<file path="src/rtl/avm_uart_responder.sv">
// avm_uart_responder: Avalon-MM slave modelling the polled RS232 UART register
// file (RX data, TX data, STATUS). Bytes flow between a valid/ready byte-stream
// host side and the bus through two FIFOs; every bus access is stretched by a
// fixed number of waitrequest cycles.
module avm_uart_responder #(
  parameter int FIFO_DEPTH  = 16,
  parameter int WAIT_CYCLES = 1
) (
  input  logic        avm_clk,
  input  logic        avm_rst_n,
  input  logic [4:0]  avm_address,
  input  logic        avm_read,
  input  logic        avm_write,
  input  logic [31:0] avm_writedata,
  output logic [31:0] avm_readdata,
  output logic        avm_waitrequest,
  input  logic [7:0]  rx_data,
  input  logic        rx_valid,
  output logic        rx_ready,
  output logic [7:0]  tx_data,
  output logic        tx_valid,
  input  logic        tx_ready
);

  localparam int         AW      = $clog2(FIFO_DEPTH);
  localparam logic [3:0] LP_WAIT = 4'(WAIT_CYCLES);
  localparam logic [3:0] LP_LOAD = 4'(WAIT_CYCLES - 1);

  logic [3:0]    r_cnt;
  logic [31:0]   r_rdata;
  logic          r_rx_pop_ok;
  logic          r_txdrop;
  logic [AW:0]   r_rx_wr;
  logic [AW:0]   r_rx_rd;
  logic [AW:0]   r_tx_wr;
  logic [AW:0]   r_tx_rd;
  logic [7:0]    r_rx_mem [FIFO_DEPTH];
  logic [7:0]    r_tx_mem [FIFO_DEPTH];

  logic          w_req;
  logic          w_done;
  logic          w_load;
  logic          w_is_rd;
  logic          w_is_wr;
  logic [2:0]    w_idx;
  logic          w_rx_empty;
  logic          w_rx_full;
  logic          w_tx_empty;
  logic          w_tx_full;
  logic          w_rx_push;
  logic          w_rx_pop;
  logic          w_tx_push;
  logic          w_tx_pop;
  logic [7:0]    w_rx_head;
  logic [7:0]    w_tx_head;
  logic [31:0]   w_rd_value;
  logic          w_unused_bits;

  assign w_req   = avm_read | avm_write;
  assign w_is_rd = avm_read;
  // A simultaneous read and write is handled as a read only.
  assign w_is_wr = avm_write & ~avm_read;
  assign w_idx   = avm_address[4:2];
  assign w_done  = w_req && (r_cnt == LP_WAIT);
  assign w_load  = w_req && (r_cnt == LP_LOAD);

  assign w_unused_bits = ^{avm_address[1:0], avm_writedata[31:10], avm_writedata[8]};

  assign w_rx_empty = (r_rx_wr == r_rx_rd);
  assign w_rx_full  = (r_rx_wr[AW] != r_rx_rd[AW]) && (r_rx_wr[AW-1:0] == r_rx_rd[AW-1:0]);
  assign w_tx_empty = (r_tx_wr == r_tx_rd);
  assign w_tx_full  = (r_tx_wr[AW] != r_tx_rd[AW]) && (r_tx_wr[AW-1:0] == r_tx_rd[AW-1:0]);

  assign w_rx_head = r_rx_mem[r_rx_rd[AW-1:0]];
  assign w_tx_head = r_tx_mem[r_tx_rd[AW-1:0]];

  // Stream-side handshakes depend only on FIFO state and reset, never on the bus request.
  assign rx_ready = avm_rst_n & ~w_rx_full;
  assign tx_valid = ~w_tx_empty;
  assign tx_data  = w_tx_empty ? 8'h00 : w_tx_head;

  assign w_rx_push = rx_valid & rx_ready;
  assign w_tx_pop  = tx_valid & tx_ready;
  // The pop decision is tied to what was captured into readdata, so a byte
  // arriving between load and completion is never discarded unseen.
  assign w_rx_pop  = w_done & w_is_rd & (w_idx == 3'd0) & r_rx_pop_ok & ~w_rx_empty;
  assign w_tx_push = w_done & w_is_wr & (w_idx == 3'd1) & ~w_tx_full;

  assign avm_waitrequest = ~avm_rst_n | (w_req && (r_cnt != LP_WAIT));
  assign avm_readdata    = r_rdata;

  // Register-file read mux, evaluated at the readdata load edge.
  always_comb begin
    w_rd_value = 32'h0;
    case (w_idx)
      3'd0: if (!w_rx_empty) w_rd_value = {24'h0, w_rx_head};
      3'd2: begin
        w_rd_value[9] = r_txdrop;
        w_rd_value[7] = ~w_rx_empty;
        w_rd_value[6] = ~w_tx_full;
      end
      default: w_rd_value = 32'h0;
    endcase
  end

  // Access counter: counts waitrequest cycles, clears on completion or abort.
  always_ff @(posedge avm_clk or negedge avm_rst_n) begin
    if (!avm_rst_n) begin
      r_cnt <= 4'd0;
    end else if (!w_req || w_done) begin
      r_cnt <= 4'd0;
    end else begin
      r_cnt <= r_cnt + 4'd1;
    end
  end

  // Readdata register, loaded one edge before completion and held until the next load.
  always_ff @(posedge avm_clk or negedge avm_rst_n) begin
    if (!avm_rst_n) begin
      r_rdata     <= 32'h0;
      r_rx_pop_ok <= 1'b0;
    end else if (w_load) begin
      r_rdata     <= w_rd_value;
      r_rx_pop_ok <= ~w_rx_empty;
    end
  end

  // Sticky TX drop flag: set by a write into a full TX FIFO, cleared through STATUS bit 9.
  always_ff @(posedge avm_clk or negedge avm_rst_n) begin
    if (!avm_rst_n) begin
      r_txdrop <= 1'b0;
    end else if (w_done && w_is_wr) begin
      if ((w_idx == 3'd1) && w_tx_full) begin
        r_txdrop <= 1'b1;
      end else if ((w_idx == 3'd2) && avm_writedata[9]) begin
        r_txdrop <= 1'b0;
      end
    end
  end

  // FIFO pointers, one extra wrap bit to tell full from empty.
  always_ff @(posedge avm_clk or negedge avm_rst_n) begin
    if (!avm_rst_n) begin
      r_rx_wr <= '0;
      r_rx_rd <= '0;
      r_tx_wr <= '0;
      r_tx_rd <= '0;
    end else begin
      if (w_rx_push) r_rx_wr <= r_rx_wr + (AW+1)'(1);
      if (w_rx_pop)  r_rx_rd <= r_rx_rd + (AW+1)'(1);
      if (w_tx_push) r_tx_wr <= r_tx_wr + (AW+1)'(1);
      if (w_tx_pop)  r_tx_rd <= r_tx_rd + (AW+1)'(1);
    end
  end

  // FIFO storage; contents are only meaningful between the pointers, so no reset.
  always_ff @(posedge avm_clk) begin
    if (w_rx_push) r_rx_mem[r_rx_wr[AW-1:0]] <= rx_data;
    if (w_tx_push) r_tx_mem[r_tx_wr[AW-1:0]] <= avm_writedata[7:0];
  end

endmodule
</file>
<file path="config.mk">
export PLATFORM = ihp-sg13g2
export DESIGN_NAME = avm_uart_responder
export DESIGN_NICKNAME = d
export VERILOG_FILES = /design/src/rtl/avm_uart_responder.sv
export SDC_FILE = /design/constraint.sdc
export NUM_CORES = 1
export LEC_CHECK = 0
export BUFFER_PORTS_ARGS = -buffer_cell sg13g2_buf_2
export CAP_MARGIN = 20
export CORE_UTILIZATION = 49
export CTS_CLUSTER_DIAMETER = 200
export DETAILED_ROUTE_END_ITERATION = 12
export PLACE_DENSITY = 0.69
export RECOVER_POWER = 100
export SYNTH_ARGS = -nofsm -noshare
export SYNTH_HDL_FRONTEND = slang
export SYNTH_SLANG_ARGS = --single-unit
</file>
<file path="constraint.sdc">
create_clock -name avm_clk -period 1.85 [get_ports avm_clk]
set_input_delay 0.0925 -clock avm_clk [delete_from_list [all_inputs] [get_ports avm_clk]]
set_output_delay 0.0925 -clock avm_clk [all_outputs]
set_load 0.02 [all_outputs]
</file>
==> flow_metrics.tcl, run 1 <==
set metrics [dict create \
    p_sw_uw 4090 \
    ff_latch_area_um2 14300 \
    drive_gt1_share_pct 8.82 \
    clockBufferDepth 3 \
    setup_violations 0 \
    tightest_slew_ns 0.705 \
    synthesis.area_um2 25600 \
    viasPerCell 5.96 \
    pin_count 94 \
    tapCellCount 0 \
    fin_worst_skew_ns 0.00833 \
    ys.flop_type "dfrbpq_1" \
    yosysWarnings 1 \
    path_class "reg2reg" \
    whs_ns 0.0368 \
    avgSynthCellArea_um2 26.2 \
    cts_num_sinks 291 \
    synth.area.top_cells "dfrbpq_1, mux2_1, mux4_1" \
    rsz0062_at_grt "false" \
    p_comb_share_pct 21.5 \
    finalCriticalPeriod_ns 1.72 \
    worst_ir_drop_vdd_uv 8770 \
    dieArea_um2 69500 \
    num_vias 8110 \
    relSlewSlack_pct 71.9 \
    die_h_um 264 \
    powerDensity_nw_per_um2 712 \
    dp_hpwl_mm 30.2 \
    antenna_cells 0 \
    dp.cells 1293 \
    hold_path_class "in2reg" \
    arrival_ns 1.91 \
    fmax_ghz 0.581 \
    die_w_um 264 \
    syn2layout_area_growth_pct 16.0 \
    maxCapViolCount 0 \
    path_clk_slew_ns 0.03 \
    yosys.area.top_type "dfrbpq_1" \
    cp-end-kind "register" \
    core_area_um2 51700 \
    p_leak_uw 1.57 \
    fin_setup_tns_ns 0 \
    cts_tree "built" \
    multi_input_area_um2 9690 \
    rows 60 \
    synth_seq_cells 291 \
    drc 0 \
    start_util_pct 49.5 \
    grt_pass1_wl_mm 64.3 \
    clock_latency_ns 0.31 \
    ys_types 36 \
    cts_root_buffer "buf_8" \
    synth.most_common_cell "dfrbpq_1" \
    fill_cells 2544 \
    cp_max_fo 8 \
    p_sw_share_pct 19.4 \
    drv_fanout 0 \
    drtAntennaViolNets 0 \
    fin_crit_sh_pct 93.0 \
    drt_wl_total_mm 42.3 \
    htreeDepth 3 \
    grt_pass1_vias 8917 \
    ys_seq_area_share_pct 55.6 \
    required_ns 2.04 \
    slew_viol_final 0 \
    wl_per_cell_um 31.1 \
    cts_made_buffers 46 \
    power_frac_seq_pct 52.9 \
    gr-total-overflow 0 \
    drtPass1Iterations 4 \
    netlist_top_cells_count "dfrbpq_1, mux2_1, mux4_1" \
    fin_nets 1409 \
    critPathLaunchType "register" \
    internal-power_uw 17100 \
    yosys.area.top_type_share_pct 55.6 \
    finalWorstSetupSlack_ns 0.130 \
    track_usage_pct 7.96 \
    outcome "finished, final reports clean" \
    p_clk_share_pct 25.6 \
    place_ws_ns -0.296 \
    grt_max_degree 9 \
    fin_cells 1360 \
    hold_viol_final 0 \
    gp_congestion 0.459 \
    first_iter_violations 469 \
    antenna_found_initial 0 \
    port_buffers 45 \
    synthCells 979 \
]
-- area by class of cell --
type / instances / share of cell area, %
repair buffers: 189 / 5.46
multi-input cells: 540 / 32.6
inverters: 11 / 0.201
clock buffers: 50 / 6.97
tie cells: 279 / 6.81
flip-flops and latches: 291 / 48.0
-- cell usage in the layout (no fill, tap or decap) --
cell type,count
buf_1,121
buf_4,2
buf_16,41
nor3_1,19
mux4_1,73
or3_1,8
inv_1,11
or2_1,3
buf_2,50
a221oi_1,1
dfrbpq_1,290
nor2_1,21
buf_8,9
tielo,23
nand3_1,9
nand2_1,19
dlygate4sd3_1,16
xnor2_1,23
and2_1,15
mux2_2,7
a21o_1,6
dfrbpq_2,1
o21ai_1,10
mux2_1,252
nor4_1,9
nor2b_1,7
tiehi,256
nand2b_1,9
nand4_1,12
xor2_1,10
nor4_2,4
a22oi_1,8
a21oi_1,7
nor3_2,4
nor2b_2,2
nand3b_1,2
-- timing repair --
item	in CTS	in global routing
hold endpoints to repair	35	0
setup endpoints to repair	63	46
cloned	0	0
setup buffers	0	1
gates resized for setup	9	10
hold buffers	16	0
-- sequential cells by signal, summed over array words and instances (netlist names), 4 cells and up --
register	count
r_rx_mem	128
r_tx_mem	128
avm_readdata	9
r_rx_rd	5
r_rx_wr	5
r_tx_rd	5
r_tx_wr	5
r_cnt	4
-- cells by family after synthesis --
logic type	after synthesis	synth area share, %
simple gates	143	5.50
xor+xnor	33	1.87
mux	332	29.2
flops	291	55.6
other cells	2	0.0567
compound gates	32	1.29
buf+inv	146	6.38
-- routing by layer --
metal | GRT usage (%) | wire length (um) | part of all wire, % | vias to the layer above
Metal3 | 12.5 | 17900 | 42 | 100
Metal1 | - | - | - | 4294
Metal2 | 20.0 | 23800 | 56 | 3714
Metal5 | 0 | 4 | 0.0094 | -
Metal4 | 0.0869 | 688 | 1.6 | 2
-- worst paths after layout --
check | from | slack, ns | depth (start not counted) | endpoint
worst max-delay path | r_rx_rd[0] | 0.13 | 7 | avm_readdata[3]
worst min-delay path | avm_address[2] | 0.04 | 4 | avm_readdata[9]
worst max register to register | r_rx_rd[0] | 0.13 | 7 | avm_readdata[3]
worst min register to register | avm_readdata[9] | 0.28 | 2 | avm_readdata[9]
max in group asynchronous | avm_rst_n | 0.63 | 6 | r_tx_rd[3]
min in group asynchronous | avm_rst_n | 0.39 | 3 | avm_readdata[0]
-- power groups by stage --
| stage | clock (uW) | sequential [uW] | combinational (uW) |
|---|---|---|---|
| final | 5410 | 11200 | 4540 |
| after global routing | 5680 | 11300 | 4840 |
| after CTS | 5450 | 11200 | 4570 |
| after detailed placement | 0 | 11300 | 4500 |
| after global placement | 0 | 11300 | 4470 |
| after floorplan | 0 | 11000 | 3910 |
-- through the flow --
| stage | total power [uW] | instance area, um2 | util, % |
|---|---|---|---|
| after floorplan | 15000 | 27600 | - |
| after global placement | 15700 | 27400 | 53.1 |
| after detailed placement | 15800 | 27400 | 53.1 |
| after CTS | 21200 | 29800 | 57.7 |
| after global routing | 21800 | 29700 | 57.5 |
| final | 21200 | 29700 | 57.5 |
-- critical path, stage by stage (launching register included) --
cell and delay (ns):
dfrbpq_1 0.18, buf_1 0.20, buf_2 0.26, buf_2 0.27
mux4_1 0.29, mux4_1 0.21, nor2b_1 0.09, a21o_1 0.11
(Power assumes the default switching activity.)
==> inputs of run 2 (changes only) <==
--- a/config.mk
+++ b/config.mk
@@ -7,10 +7,12 @@
 export LEC_CHECK = 0
 export BUFFER_PORTS_ARGS = -buffer_cell sg13g2_buf_2
 export CAP_MARGIN = 20
-export CORE_UTILIZATION = 49
+export CELL_PAD_IN_SITES_DETAIL_PLACEMENT = 1
+export CELL_PAD_IN_SITES_GLOBAL_PLACEMENT = 2
+export CORE_UTILIZATION = 46
 export CTS_CLUSTER_DIAMETER = 200
 export DETAILED_ROUTE_END_ITERATION = 12
-export PLACE_DENSITY = 0.69
+export PLACE_DENSITY_LB_ADDON = 0.1
 export RECOVER_POWER = 100
 export SYNTH_ARGS = -nofsm -noshare
 export SYNTH_HDL_FRONTEND = slang
==> run 2 against run 1 <==
Cell count up 1.6%. Sequential power about the same. Maximum frequency up 0.10%. Largest cell class unchanged. Critical path type unchanged. Sequential cell count unchanged. Via count down 0.46%. First-iteration DRC count down 36%. Global-route usage up 0.42 points. Clock skew up 0.0031 ns. Clock power about the same. Clock-buffer cell count unchanged. Wire length up 11%. Critical endpoint is now avm_readdata[2].
==> flow_metrics.tcl, run 2 (synthesis results as in run 1) <==
set metrics [dict create \
    core_area_um2 55200 \
    cp-end-kind "register" \
    powerDensity_nw_per_um2 709 \
    gr-total-overflow 0 \
    r2r_slack_ns 0.13 \
    internal-power_uw 17100 \
    first_iter_violations 301 \
    drt_wl_total_mm 47.1 \
    drv_fanout 0 \
    final_util_pct 54.4 \
    path_cells "buf_1 -> buf_1 -> mux4_1 -> a22oi_1 -> a21oi_1 -> a21o_1" \
    hold_path_class "in2reg" \
    p_sw_uw 4210 \
    pin_count 94 \
    fin_setup_tns_ns 0 \
    viasPerCell 5.84 \
    port_buffers 45 \
    die_w_um 271 \
    power_frac_seq_pct 52.5 \
    htreeDepth 3 \
    setup_violations 0 \
    crit_family "buffers and inverters" \
    worst_ir_drop_vdd_uv 11400 \
    clockBufferDepth 3 \
    final_cell_mix "dfrbpq_1, tiehi, mux2_1, buf_1, mux4_1" \
    syn2layout_area_growth_pct 17.4 \
    rows 62 \
    critPathLaunchType "register" \
    dieArea_um2 73400 \
    start_util_pct 46.4 \
    cts_tree "built" \
    drtAntennaViolNets 0 \
    metal4_usage_pct 0.0702 \
    reg2regPathDepth 6 \
    fin_crit_sh_pct 92.9 \
    wl_per_cell_um 34.1 \
    p_clk_share_pct 25.5 \
    cts_root_buffer "buf_8" \
    fill_cells 3195 \
    drtPass1Iterations 4 \
    dp_hpwl_mm 34.2 \
    grt_pass1_vias 9185 \
    startpoint "r_rx_rd[0]" \
    maxCapViolCount 0 \
    fmax_ghz 0.582 \
    p_sw_share_pct 19.8 \
    cts_made_buffers 46 \
    fin_worst_skew_ns 0.0114 \
    grt_busiest_layer "Metal2" \
    holdPathEnd "r_tx_mem[15][3]" \
    slowest_stage "buf_1" \
    grt_pass1_wl_mm 70.0 \
    drive_gt1_share_pct 10.4 \
    relSlewSlack_pct 76.9 \
    path_clk_slew_ns 0.02 \
    path_common_cell "buf_1" \
    globalRoutemetal3Util_pct 13.2 \
    die_h_um 271 \
    grt_max_degree 9 \
    tightest_slew_ns 0.579 \
    holdPathStages 2 \
    slew_viol_final 0 \
    drc 0 \
    final_common_cell "dfrbpq_1" \
    p_comb_share_pct 22.0 \
    gp_congestion 0.460 \
    track_usage_pct 8.39 \
    use_metal2_pct 21.1 \
    fin_nets 1431 \
    hold_start "avm_writedata[3]" \
    num_vias 8073 \
    hold_viol_final 0 \
    tapCellCount 0 \
    slowest_delay_ns 0.36 \
    path_class "reg2reg" \
    cts_num_sinks 291 \
    finalCriticalPeriod_ns 1.72 \
    cp_max_fo 8 \
    antenna_found_initial 0 \
    arrival_ns 1.90 \
    outcome "finished, final reports clean" \
    r2r_start "r_rx_rd[0]" \
    antenna_cells 0 \
    clock_latency_ns 0.31 \
    p_leak_uw 1.67 \
    required_ns 2.04 \
    r2r_end "avm_readdata[2]" \
    worstPathBufferInverterCount 2 \
]
-- run 2: changes by cell type in the layout (fill, tap and decap cells not counted), sizes merged --
cell,change
buf,+23
dlygate4sd3,-1
-- run 2: power by group through the flow --
stage / logic (uW) / registers (uW) / clock network, uW
final: 4680 / 11200 / 5440
after CTS: 4710 / 11200 / 5500
after floorplan: 3910 / 11000 / 0
after global routing: 5020 / 11300 / 5710
after global placement: 4610 / 11200 / 0
after detailed placement: 4640 / 11300 / 0
-- run 2: worst register-to-register path, stage delays in order, from the launching register on --
cell      delay (ns)
dfrbpq_1        0.27
buf_1           0.33
buf_1           0.37
mux4_1          0.32
a22oi_1         0.12
a21oi_1         0.08
a21o_1          0.11
-- run 2: how the worst max path moves through the flow --
stage / to / cells after the start
2_1_floorplan: r_tx_mem[12][0] / 9
3_3_place_gp: r_tx_mem[1][0] / 6
3_5_place_dp: r_tx_mem[1][4] / 6
4_1_cts: tx_data[5] / 7
5_1_grt: r_tx_mem[3][1] / 9
6_report: avm_readdata[2] / 6
-- run 2: per-stage QoR --
stage          hold slack [ns]  power, uW  setup slack (ns)  cells  instance area (um2)
6_report                0.0510      21300             0.132   1382                30100
5_1_grt                 0.0176      22000           -0.0211   1382                30100
4_1_cts                 0.0259      21400           0.00398   1376                30000
3_5_place_dp             0.284      15900            -0.177   1309                27600
3_3_place_gp             0.280      15900            -0.157   1309                27600
2_1_floorplan            0.190      15000             0.537   1256                27600
-- run 2: metal layers --
layer	up-vias	wire length [um]
Metal5	-	0
Metal4	0	225
Metal3	30	20000
Metal2	3713	26800
Metal1	4330	-
-- run 2: final cells by class --
cell class                 count  area, um2  area share, %
sequential                   291      14300           47.4
tie                          279       2020           6.74
multi-input combinational    540       9720           32.3
clock buffer                  50       2070           6.89
timing repair buffer         211       1940           6.44
inverter                      11       59.9          0.199
-- run 2: what timing repair did --
action | in CTS | in global routing
gates resized for setup | 11 | 6
endpoints found under the hold margin | 39 | 0
hold buffers | 15 | 0
setup endpoints to repair | 19 | 33
pin swaps | 1 | 2
setup buffers | 2 | 6
==> inputs of run 3 (changes only) <==
--- a/config.mk
+++ b/config.mk
@@ -12,7 +12,7 @@
 export CORE_UTILIZATION = 46
 export CTS_CLUSTER_DIAMETER = 200
 export DETAILED_ROUTE_END_ITERATION = 12
-export PLACE_DENSITY_LB_ADDON = 0.1
+export PLACE_DENSITY = 0.84
 export RECOVER_POWER = 100
 export SYNTH_ARGS = -nofsm -noshare
 export SYNTH_HDL_FRONTEND = slang
==> run 3 against run 2 <==
Total power decreased by 0.42%. Die area unchanged. Sequential power about the same.
==> flow_metrics.tcl, run 3 (synthesis results as in run 1) <==
set metrics [dict create \
    drtPass1Iterations 4 \
    required_ns 2.04 \
    drtAntennaViolNets 0 \
    metal2Wirelength_mm 26.0 \
    port_buffers 45 \
    p_leak_uw 1.67 \
    rows 62 \
    htreeDepth 3 \
    r2r_slack_ns 0.12 \
    whs_ns 0.0296 \
    fill_cells 3217 \
    antenna_found_initial 0 \
    wl_per_cell_um 33.5 \
    first_iter_violations 376 \
    clockBufferDepth 3 \
    grt_max_degree 9 \
    metal3RoutedLength_mm 19.1 \
    cts_tree "built" \
    cts_num_sinks 291 \
    dp_hpwl_mm 32.6 \
    maxCapViolCount 0 \
    cp_max_fo 8 \
    track_usage_pct 8.21 \
    path_clk_slew_ns 0.03 \
    path_cells "nor2b_1 -> nand4_1 -> buf_4 -> nand2b_1 -> buf_2 -> buf_1 -> nor3_2 -> buf_2 -> mux2_1" \
    fin_crit_sh_pct 93.7 \
    dieArea_um2 73400 \
    path_common_cell "buf_2" \
    viasPerCell 5.92 \
    place_ws_ns -0.331 \
    num_vias 8048 \
    fmax_ghz 0.577 \
    powerDensity_nw_per_um2 710 \
    core_area_um2 55200 \
    drive_gt1_share_pct 10.7 \
    slowest_delay_ns 0.24 \
    fin_nets 1409 \
    clock_latency_ns 0.31 \
    power_uw 21200 \
    finalCriticalPeriod_ns 1.73 \
    hold_path_class "in2reg" \
    tapCellCount 0 \
    fin_worst_skew_ns 0.0111 \
    final_cell_mix "dfrbpq_1, tiehi, mux2_1, buf_1, mux4_1" \
    arrival_ns 1.92 \
    grt_pass1_wl_mm 69.2 \
    tightest_slew_ns 0.742 \
    outcome "finished, final reports clean" \
    fin_setup_tns_ns 0 \
    worstPathBufferInverterCount 4 \
    antenna_cells 0 \
    slew_viol_final 0 \
    start_util_pct 46.4 \
    hold_viol_final 0 \
    grt_pass1_vias 9027 \
    cts_root_buffer "buf_8" \
    final_common_cell "dfrbpq_1" \
    critPathLaunchType "register" \
    pin_count 94 \
    drc 0 \
    final_util_pct 54.1 \
    cts_made_buffers 46 \
    path_class "reg2reg" \
    drt_wl_total_mm 45.5 \
    gp_congestion 0.463 \
    relSlewSlack_pct 70.4 \
    setup_violations 0 \
    gr-total-overflow 0 \
    slowest_stage "dfrbpq_1" \
    drv_fanout 0 \
    die_w_um 271 \
    finalWorstSetupSlack_ns 0.117 \
    cp-end-kind "register" \
    route.metal4.wl_um 436 \
    crit_family "buffers and inverters" \
    worst_ir_drop_vdd_uv 10000 \
    syn2layout_area_growth_pct 16.7 \
    die_h_um 271 \
]
run 3: power by group:
group | switching, uW | internal, uW
Sequential | 567 | 10600
Combinational | 1740 | 2870
Clock | 1850 | 3560
run 3: final timing paths:
check / start / endpoint / cells past startpoint
setup / recovery: r_cnt[0] / r_tx_mem[6][5] / 9
hold / removal: avm_address[3] / avm_readdata[9] / 3
setup reg to reg: r_cnt[0] / r_tx_mem[6][5] / 9
hold reg to reg: avm_readdata[9] / avm_readdata[9] / 2
max in group asynchronous: avm_rst_n / r_tx_rd[4] / 5
min in group asynchronous: avm_rst_n / r_cnt[3] / 3
run 3: per-layer routing:
layer / share of wire [%] / track usage, %
Metal5: 0 / 0
Metal2: 57 / 21.1
Metal4: 0.96 / 0
Metal3: 42 / 12.6
run 3: cell type report:
cell class	instances	area (um2)	area share [%]
Sequential cell	291	14300	47.7
Multi-Input combinational cell	540	9770	32.7
Clock buffer	50	2070	6.93
Tie cell	279	2020	6.77
Timing Repair Buffer	189	1710	5.73
Inverter	11	59.9	0.200
run 3: per-stage QoR:
step,instance area [um2],instances
3_3_place_gp,27500,1294
3_5_place_dp,27500,1294
5_1_grt,29900,1360
4_1_cts,29900,1358
2_1_floorplan,27600,1256
6_report,29900,1360
run 3: what timing repair did:
item | CTS | global route
setup buffers | 0 | 1
resized for setup | 7 | 8
hold buffers | 14 | 1
pin swaps | 0 | 1
hold endpoints to repair | 43 | 2
setup endpoints to repair | 51 | 44
run 3: worst min-delay path: cells and delay by family:
family / cells / cell delay, ns
and+or+nand+nor: 1 / 0.05
buffers and inverters: 1 / 0.10
AOI/OAI and AO/OA: 1 / 0.05
